$ cat config.mk
export PLATFORM = asap7
export DESIGN_NAME = dot_accum_q9
export DESIGN_NICKNAME = d
export VERILOG_FILES = /design/src/rtl/dot_accum_q9.sv
export SDC_FILE = /design/constraint.sdc
export NUM_CORES = 1
export LEC_CHECK = 0
export ABC_AREA = 0
export BUFFER_PORTS_ARGS = -buffer_cell BUFx3_ASAP7_75t_R
export CORE_UTILIZATION = 55
export CORNER = TC
export DETAILED_ROUTE_END_ITERATION = 12
export GPL_TIMING_DRIVEN = 0
export PLACE_DENSITY_LB_ADDON = 0.05
export SLEW_MARGIN = 20
export SYNTH_ARGS = -nofsm -noshare
export SYNTH_HDL_FRONTEND = slang
export SYNTH_SLANG_ARGS = --single-unit
export TNS_END_PERCENT = 20
$ cat constraint.sdc
# times in ps, capacitances in fF
create_clock -name clk -period 1892 [get_ports clk]
set_clock_uncertainty 10 [all_clocks]
set_input_delay 94.6 -clock clk [delete_from_list [all_inputs] [get_ports clk]]
set_output_delay 94.6 -clock clk [all_outputs]
set_load 5 [all_outputs]
$ cat src/rtl/dot_accum_q9.sv
// Streaming Q6.9 multiply-accumulate with bias seed; rounds/saturates each vector to Q6.9 for the tanh stage.
// Result valid two enabled edges after the last beat; one global enable freezes the pipeline while the result is stalled.
module dot_accum_q9 #(
  parameter int ACC_W = 40,
  parameter int FRAC  = 9
) (
  input  logic        clk,
  input  logic        rst,
  input  logic        in_valid,
  output logic        in_ready,
  input  logic [15:0] in_a,
  input  logic [15:0] in_b,
  input  logic [15:0] in_bias,
  input  logic        in_last,
  output logic        out_valid,
  input  logic        out_ready,
  output logic [15:0] out_x,
  output logic        out_sat
);

  localparam logic signed [ACC_W-1:0] RND_HALF = {{(ACC_W-FRAC){1'b0}}, 1'b1, {(FRAC-1){1'b0}}};
  localparam logic signed [ACC_W-1:0] MAX_X    = {{(ACC_W-15){1'b0}}, {15{1'b1}}};
  localparam logic signed [ACC_W-1:0] MIN_X    = {{(ACC_W-15){1'b1}}, {15{1'b0}}};

  logic                    en;
  logic                    beat;
  logic                    first_q;
  logic                    p_vld;
  logic                    p_last;
  logic                    p_first;
  logic signed [31:0]      p_prod;
  logic signed [15:0]      p_bias;
  logic signed [ACC_W-1:0] acc;
  logic signed [ACC_W-1:0] acc_base;
  logic signed [ACC_W-1:0] acc_n;
  logic signed [ACC_W-1:0] rnd;
  logic signed [ACC_W-1:0] r;
  logic                    sat_hi;
  logic                    sat_lo;

  assign en       = !out_valid || out_ready;
  assign in_ready = en;
  assign beat     = in_valid && en;

  // Product stage; first_q tracks whether the next accepted beat opens a vector.
  always_ff @(posedge clk) begin
    if (rst) begin
      p_vld   <= 1'b0;
      p_last  <= 1'b0;
      p_first <= 1'b0;
      p_prod  <= '0;
      p_bias  <= '0;
      first_q <= 1'b1;
    end else if (en) begin
      p_vld <= beat;
      if (beat) begin
        p_prod  <= 32'($signed(in_a)) * 32'($signed(in_b));
        p_last  <= in_last;
        p_first <= first_q;
        p_bias  <= in_bias;
        first_q <= in_last;
      end
    end
  end

  always_comb begin
    acc_base = p_first ? ({{(ACC_W-16){p_bias[15]}}, p_bias} <<< FRAC) : acc;
    acc_n    = acc_base + {{(ACC_W-32){p_prod[31]}}, p_prod};
    rnd      = acc_n + RND_HALF;
    r        = rnd >>> FRAC;
    sat_hi   = r > MAX_X;
    sat_lo   = r < MIN_X;
  end

  // A fresh result overrides the handshake clear, so back-to-back results keep out_valid high.
  always_ff @(posedge clk) begin
    if (rst) begin
      acc       <= '0;
      out_valid <= 1'b0;
      out_x     <= 16'h0000;
      out_sat   <= 1'b0;
    end else if (en) begin
      if (p_vld) acc <= acc_n;
      if (p_vld && p_last) begin
        out_valid <= 1'b1;
        out_x     <= sat_hi ? 16'h7FFF : (sat_lo ? 16'h8000 : r[15:0]);
        out_sat   <= sat_hi || sat_lo;
      end else begin
        out_valid <= 1'b0;
      end
    end
  end

endmodule

==> summary.md, run 1 <==
| Metric | Value |
|---|---|
| Status | finished clean |
| Critical Path End Type | flop |
| R2R cell count | 25 |
| Least-Margin Pin Slew | 164 ps |
| Most frequent cells in the layout | INVx1, AND2x2, FAx1, NAND2x1, XNOR2x2 |
| Die footprint | around 580 um2 |
| Clk root buf | BUFx8 |
| CTS tree | done |
| Clock latency on the worst-skew pair | roughly 61 ps |
| Switching share of power | 45.5% |
| Mapped Area | ~270 um2 |
| Clk buf depth | 2 |
| Layout cell share with drive strength beyond 1 | 42.3% |
| Setup TNS | 0 ps |
| H-Tree Depth | 3 |
| DR WL M3 | approximately 3100 um |
| Chip Height | between 20 and 25 um |
| Synth Instances | approximately 2400 |
| CP max stage cell | FAx1 |
| Leakage | around 220 nW |
| Cts repair resizes | 0 |
| Syn_nets | ~2700 |
| Num CTS Buffers | 9 |
| Arrival time worst endpoint | ~1200 ps |
| Seq pwr share | under 10% |
| Hold Slack | 50.8 ps |
| Final min period | about 1200 ps |
| Final core utilization | just under 60% |
| Clk network pwr share | approximately 3.2% |
| Worst path depth | 31 |
| PD cells | about 5300 mW/mm2 |
| Worst setup SP type | primary input |
| Syn. warnings | 1 |
| CTS sink cnt | 110 |
| RSZ-0062 raised after global routing | no |
| Final worst slack | 732 ps |
| Final net count | roughly 2700 |
| DP Worst Slack | between 600 and 700 ps |
| Antenna cell count | 0 |
| CP Data Required Time | approximately 1900 ps |
| Crit-path max cell delay | around 100 ps |
| First-pass GRT wire length | 9150 um |
| Comb pwr share | about nine tenths |
| Crit-path most repeated cell | MAJx2 |
| Area Growth Syn to Fin | 4.73% |
| Number of global-route vias before repair | 17831 |
| Hold Crit Class | in -> reg |
| Psw | around 0.00068 W |
| Fillers | approximately 2800 |
| 1st-iter DRT viols | around 420 |
| Final ANT Viol Nets | 0 |
| Num ports | 72 |
| Max-slew headroom | between 40% and 50% |
| Final period utilization | about three fifths |
| Crit Path Max Fanout | 10 |
| Max Freq | ~860 MHz |
| DRC | 0 |
| Wire length on M4 | 408 um |
| Fin. max-slew vios | 0 |
| FP Rows | between 80 and 90 |
| Int Power | between 0.0008 and 0.0009 W |
| M2 WL | around 2100 um |
| Die Width | around 24 um |
| Routability Congestion | between 0.6 and 0.7 |
| Top FF cell, synth | DFFHQNx1 |
| Final hold violations | 0 |
| Avg Synthesized Cell Area | between 0.1 and 0.15 um2 |
| Max-cap violation count | 0 |
| Clock-pin slew of the registers on the worst-case setup and hold paths | ~25 ps |
| Pre-antenna DRT Iters | 6 |
| Port bufs | 54 |
| Initial cell density of the core | between 50 and 60% |
| Hold path depth | 2 |
| Most common cell after layout, fill and taps aside | INVx1 |
| Pin count of the biggest net entering global routing | 21 |
| Setup Buffers After CTS | 0 |
| DPL Wire Length | approximately 5000 um |
| Sequential-to-total area share from yosys stat | between 10% and 20% |
| All-Layer GR Usage | roughly 12% |
| Via Count | between 15000 and 20000 |
| CP Buf/Inv Count | 5 |
| Post-synth cell types | 50 |
| Post-CTS Hold Buffers | 0 |
| Avg WL per Cell | 2.21 um |
| Core box area | 483 um2 |
| Asr flop ratio synth | 0% |
| Delay-heaviest family, CP | adder cells |
| VDD IR max | 2.84 mV |
| Synthesis-stage register bit count | between 100 and 150 |
| Crit Path Category | in -> reg |
| Vias per Instance | roughly 7.3 |
| Overflow left after global routing | 0 |
| WL final | about 5800 um |
| Endpoints failing setup | 0 |
[Yosys cell counts (7+ instances only)]
library cell	number	share of area [%]
OA211x2	93	4.0
INVx1	451	7.3
DFFHQNx1	110	12
AO21x1	119	3.9
AND3x1	68	2.2
OAI21x1	29	1.3
OR2x2	59	1.9
FAx1	232	18
AND4x1	20	0.76
NOR2x1	76	2.5
OA21x2	35	1.3
OR4x1	8	0.30
AOI21x1	38	1.6
BUFx2	113	3.1
OR3x1	31	1.0
XOR2x2	101	6.0
XNOR2x2	123	7.3
AOI221x1	19	1.4
BUFx3	7	0.23
AND2x2	329	11
MAJx2	67	3.3
AOI211x1	7	0.45
NAND2x1	140	4.5
NAND3x1	8	0.48
AO221x1	12	0.65
[logic make-up after synthesis]
| logic type | Yosys count | share of synthesized area (%) |
|---|---|---|
| flops | 110 | 11.9 |
| fa+ha+maj | 299 | 20.9 |
| buf+inv | 577 | 10.9 |
| simple gates | 759 | 25.6 |
| xor+xnor | 230 | 13.7 |
| compound gates | 393 | 17.1 |
[worst paths after layout]
kind	startpoint	endpoint	slack, ps
worst max register to register	p_first	out_x[6]	914
worst max-delay path	in_a[2]	p_prod[30]	732
worst min-delay path	in_bias[7]	p_bias[7]	51
worst min register to register	out_x[8]	out_x[8]	52
[registers in the layout (all words and copies together), names as in the netlist, 16 cells and up]
register	count
out_x	16
acc	40
p_prod	32
p_bias	16
[layout make-up]
class	count	area, um2	share of cell area (%)
buffer	123	9.37	3.33
timing repair buffer	54	4.72	1.68
inverter	454	19.9	7.07
tap	162	4.72	1.68
sequential	110	32.1	11.4
clock inverter	6	1.50	0.533
clock buffer	10	1.78	0.631
multi-input combinational	1681	208	73.7
[power groups by stage]
stage | clock network (W) | registers [W] | logic [W]
2_1_floorplan | 0 | 0.000105 | 0.00126
3_3_place_gp | 0 | 0.000107 | 0.00134
3_5_place_dp | 0 | 0.000107 | 0.00135
4_1_cts | 0.0000491 | 0.000104 | 0.00135
5_1_grt | 0.0000511 | 0.000105 | 0.00142
6_report | 0.0000484 | 0.000104 | 0.00135
[per-stage QoR]
stage | cells | power, W | instance area (um2)
after global placement | 2584 | 0.00145 | 279
after detailed placement | 2584 | 0.00146 | 279
after global routing | 2600 | 0.00157 | 282
after CTS | 2600 | 0.00151 | 282
final | 2600 | 0.00150 | 282
after floorplan | 2368 | 0.00136 | 269
[layer usage]
metal / up-vias / share of wire [%] / track usage [%]
M2: 10881 / 37 / 27.4
M1: 7072 / - / -
M6: 0 / 0 / 0
M7: - / 0 / 0
M5: 0 / 1.8 / 2.18
M4: 67 / 7.1 / 1.28
M3: 874 / 54 / 27.5
(Power assumes the default switching activity.)
==> inputs of run 2 (changes only) <==
- clock period: 1892 -> 1070 ps (I/O delays scaled with it)
==> run 2 against run 1 <==
Net effect:
- cell area about the same
- flip-flop and latch count unchanged
- count of clock-buffer cells in the layout unchanged
- clock power increased by 68%
- critical path depth increased by 2
- routed wire length increased by 0.14%
- via count decreased by 1.5%
- sequential power increased by 78%
- total power increased by 78%
- hold slack got worse by 39 ps
==> summary.md, run 2 (synthesis results as in run 1) <==
| Metric | Value |
|---|---|
| Number of global-route vias before repair | ~18000 |
| DP Worst Slack | -91.3 ps |
| Num ports | 72 |
| Clk buf depth | 2 |
| Endpoints failing setup | 0 |
| Clk root buf | BUFx8 |
| CP max stage cell | FAx1 |
| Final period utilization | between 90% and 100% |
| Max Freq | a little under 1000 MHz |
| CTS tree | done |
| Crit Path Category | in -> reg |
| Most flop-heavy register | acc |
| Arrival time worst endpoint | about 1100 ps |
| Final min period | between 1000 and 1500 ps |
| Crit Path Max Fanout | 10 |
| Final core utilization | about three fifths |
| Final ANT Viol Nets | 0 |
| Overflow left after global routing | 0 |
| Core box area | 483 um2 |
| CTS sink cnt | 110 |
| Crit path launch | in_b[2] |
| Chip Height | 24.1 um |
| Layout cell share with drive strength beyond 1 | a little over two fifths |
| Max-slew headroom | 49.7% |
| Worst setup SP type | primary input |
| Num CTS Buffers | 9 |
| Critical Path End Type | flop |
| Status | finished clean |
| Die footprint | ~580 um2 |
| Avg WL per Cell | roughly 2.2 um |
| Port bufs | 54 |
| Crit-path max cell delay | around 55 ps |
| Least-Margin Pin Slew | ~160 ps |
| Clock latency on the worst-skew pair | 60 ps |
| All-Layer GR Usage | roughly an eighth |
| Most common cell after layout, fill and taps aside | INVx1 |
| Routability Congestion | between 0.6 and 0.7 |
| Max-cap violation count | 0 |
| Hold Crit Class | in -> reg |
| Die Width | about 24 um |
| H-Tree Depth | 3 |
| Final worst slack | ~35 ps |
| DRC | 0 |
| Most frequent cells in the layout | INVx1, AND2x2, FAx1, NAND2x1, XNOR2x2 |
| Final Power | 0.00267 W |
| Leakage | approximately 220 nW |
| HP Start | in_bias[7] |
| VDD IR max | a little under 5 mV |
| Final hold violations | 0 |
| Clock-pin slew of the registers on the worst-case setup and hold paths | 23 ps |
| Via Count | between 15000 and 20000 |
| PD cells | between 9000 and 10000 mW/mm2 |
| Pin count of the biggest net entering global routing | 20 |
| RR Startpoint | p_first |
| Hold Slack | 11.4 ps |
| Largest register FFs | 40 |
| FP Rows | 81 |
| Final net count | between 2000 and 3000 |
| Vias per Instance | around 7.1 |
| Fin. max-slew vios | 0 |
| Pre-antenna DRT Iters | 6 |
| Post-CTS Hold Buffers | 0 |
| Initial cell density of the core | between 50 and 60% |
| WL final | 5760 um |
| 1st-iter DRT viols | between 400 and 500 |
| Area Growth Syn to Fin | 4.78% |
| Crit-path most repeated cell | FAx1 |
| DPL Wire Length | 4980 um |
| First-pass GRT wire length | roughly 9200 um |
| Antenna cell count | 0 |
| Top flop regs | acc x40, p_prod x32 |
| CP Data Required Time | approximately 1100 ps |
## run 2: path summary, 6_finish.rpt
path / endpoint / slack [ps] / cells past startpoint
max: p_prod[30] / 35 / 33
min reg2reg: out_x[13] / 51 / 1
min: p_bias[7] / 11 / 2
max reg2reg: out_x[6] / 89 / 25
## run 2: per-layer routing
layer / wire length [um] / vias up / global-route usage [%]
M5: 118 / 0 / 2.26
M6: 0 / 0 / 0
M7: 0 / - / 0
M1: - / 7090 / -
M3: 3090 / 833 / 27.4
M2: 2140 / 10614 / 27.6
M4: 418 / 74 / 1.50
## run 2: layout make-up
| class | count | area [um2] |
|---|---|---|
| repair buffers | 65 | 5.69 |
| inverters | 454 | 19.9 |
| plain buffers | 119 | 9.26 |
| clock buffers | 10 | 1.69 |
| clock inverters | 6 | 0.816 |
| flip-flops and latches | 110 | 32.1 |
| fillers | 2758 | 201 |
| well taps | 162 | 4.72 |
| multi-input cells | 1681 | 208 |
## run 2: report_power, final
group          total [W]  leakage, nW  internal (W)  switching [W]
Combinational    0.00240          189       0.00126        0.00114
Clock          0.0000811         3.11     0.0000343      0.0000468
Sequential      0.000185         24.8      0.000161      0.0000234
Total            0.00267          217       0.00146        0.00121
## run 2: critical path, delay by kind of cell
family	cells	cell delay, ps
simple gates	3	91
buf+inv	9	219
xor+xnor	1	27
fa+ha+maj	11	413
compound gates	9	266
## run 2: metrics by stage
| step | instances | setup TNS [ps] | instance area, um2 |
|---|---|---|---|
| after floorplan | 2368 | 0 | 269 |
| after global placement | 2584 | -116 | 279 |
| after CTS | 2606 | 0 | 282 |
| final | 2607 | 0 | 282 |
| after global routing | 2607 | -0.305 | 282 |
| after detailed placement | 2584 | -127 | 279 |
## run 2: repair_timing
item / CTS / global route
hold endpoints to repair: 0 / 0
gates resized for setup: 0 / 2
setup buffers: 6 / 5
endpoints found under the setup margin: 1 / 1
pin swaps: 5 / 6
cloned: 0 / 0
==> inputs of run 3 (changes only) <==
- CORE_UTILIZATION: 55 -> 40
- PLACE_DENSITY_LB_ADDON: 0.05 -> default
==> run 3 against run 2 <==
Net effect:
- first-iteration DRC count increased by 12%
- setup slack lost 0.47 ps
- final cell count grew 3.1%
- register-to-register slack got worse by 2 ps
- total power increased by 1.9%
- count of clock-buffer cells in the layout is the same
- critical path depth decreased by 2
- non-clock buffer count is 5 higher
- combinational power increased by 2%
- largest cell class unchanged
==> summary.md, run 3 (synthesis results as in run 1) <==
| Metric | Value |
|---|---|
| Setup TNS | 0 ps |
| Final worst slack | between 30 and 40 ps |
| Leakage | around 220 nW |
| Pre-antenna DRT Iters | 4 |
| H-Tree Depth | 3 |
| Fin. max-slew vios | 0 |
| CTS sink cnt | 110 |
| Routability Congestion | roughly 0.59 |
| Critical Path End Type | flop |
| Via Count | 18910 |
| Clock latency on the worst-skew pair | between 60 and 70 ps |
| Post-DP Area | around 280 um2 |
| DRC | 0 |
| CTS tree | done |
| Clk buf depth | 2 |
| Crit Reg-Reg Endpoint | out_x[6] |
| Final net count | around 2700 |
| Most frequent cells in the layout | INVx1, AND2x2, FAx1, NAND2x1, XNOR2x2 |
| DP Worst Slack | -101 ps |
| M3 usage | between 20% and 30% |
| Most common cell after layout, fill and taps aside | INVx1 |
| Die footprint | just under 800 um2 |
| Final hold violations | 0 |
| M4 Use GR | ~1.6% |
| Num ports | between 70 and 80 |
| Antenna cell count | 0 |
| First-pass GRT wire length | 9520 um |
| Vias per Instance | 7.03 |
| Flop-to-flop setup slack | about 88 ps |
| VDD IR max | roughly 4 mV |
| Initial cell density of the core | roughly two fifths |
| RR Startpoint | p_first |
| WL final | 6030 um |
| Chip Height | between 20 and 30 um |
| R2R cell count | 25 |
| CP max stage cell | FAx1 |
| Busiest grt layer | M2 |
| Crit-path max cell delay | 77 ps |
| CP Data Required Time | about 1100 ps |
| Final core utilization | a little over two fifths |
| Max-slew headroom | between 50% and 60% |
| Avg WL per Cell | 2.24 um |
| Final ANT Viol Nets | 0 |
| Port bufs | 54 |
| All-Layer GR Usage | 9.38% |
| Top flop regs | acc x40, p_prod x32 |
| Final Power | about 0.0027 W |
| Crit Path Category | in -> reg |
| 1st-iter DRT viols | 528 |
| Status | finished clean |
| Num CTS Buffers | 9 |
| Arrival time worst endpoint | approximately 1100 ps |
| Post-route cell area | about 290 um2 |
| RSZ-0062 raised after global routing | no |
| Final period utilization | between 90% and 100% |
| PD cells | 9510 mW/mm2 |
| Endpoints failing setup | 0 |
| Most flop-heavy register | acc |
| Worst setup SP type | primary input |
| DPL Wire Length | about 5200 um |
| Routing usage on M2 | a little over a fifth |
| Overflow left after global routing | 0 |
| Layout cell share with drive strength beyond 1 | roughly 43% |
| FP Rows | 95 |
| Area Growth Syn to Fin | 6.18% |
| Clock-pin slew of the registers on the worst-case setup and hold paths | around 29 ps |
| Max-cap violation count | 0 |
| Largest register FFs | 40 |
| Crit Path Max Fanout | 10 |
| Crit path to | p_prod[30] |
| Max Freq | slightly below 1000 MHz |
| Clk root buf | BUFx8 |
| Core box area | between 600 and 700 um2 |
| Post-CTS Hold Buffers | 0 |
| Die Width | 27.9 um |
| Least-Margin Pin Slew | approximately 160 ps |
| Crit path launch | in_b[1] |
| Number of global-route vias before repair | ~18000 |
| Pin count of the biggest net entering global routing | 23 |
| Final min period | 1035 ps |
| Hold Crit Class | in -> reg |
-- run 3: worst min-delay path by stage --
stage | start | to | cells past startpoint
finish | in_bias[6] | p_bias[6] | 2
global route | in_bias[4] | p_bias[4] | 2
CTS | in_bias[4] | p_bias[4] | 2
detailed placement | out_x[4] | out_x[4] | 1
global placement | out_x[1] | out_x[1] | 1
floorplan | out_sat | out_sat | 1
-- run 3: layout make-up --
class / count / area [um2]
fill: 3485 / 378
sequential: 110 / 32.1
clock buffer: 10 / 2.01
multi-input combinational: 1681 / 208
tap: 238 / 6.94
inverter: 454 / 19.9
buffer: 118 / 9.20
clock inverter: 6 / 1.59
timing repair buffer: 71 / 6.21
-- run 3: timing repair --
| action | 4_1_cts | 5_1_grt |
|---|---|---|
| cloned | 0 | 0 |
| pin swaps | 7 | 7 |
| setup buffers | 9 | 8 |
| resized for setup | 0 | 3 |
| endpoints found under the setup margin | 1 | 1 |
| endpoints found under the hold margin | 0 | 0 |
-- run 3: power breakdown --
group	leakage [nW]	switching [W]	internal (W)
sequential	24.8	0.0000240	0.000161
combinational	190	0.00116	0.00128
clock	4.12	0.0000540	0.0000439
total	219	0.00124	0.00148
-- run 3: critical path: cells and delay by family --
kind / cells / cell delay [ps]
buffers and inverters: 8 / 187
AOI/OAI and AO/OA: 8 / 254
adders and majority gates: 10 / 410
xor gates and xnor gates: 2 / 79
and+or+nand+nor: 3 / 88
-- run 3: through the flow --
step	std cells	hold slack, ps
finish	2688	6.66
global route	2688	4.76
CTS	2685	6.83
detailed placement	2660	51.2
global placement	2660	51.3
floorplan	2368	48.7
-- run 3: per-layer routing --
metal,wire [um],part of all wire (%),vias to the layer above
M1,-,-,7093
M4,469,7.8,78
M6,0,0,2
M7,7,0.12,-
M5,96,1.6,2
M3,3150,52,924
M2,2300,38,10811
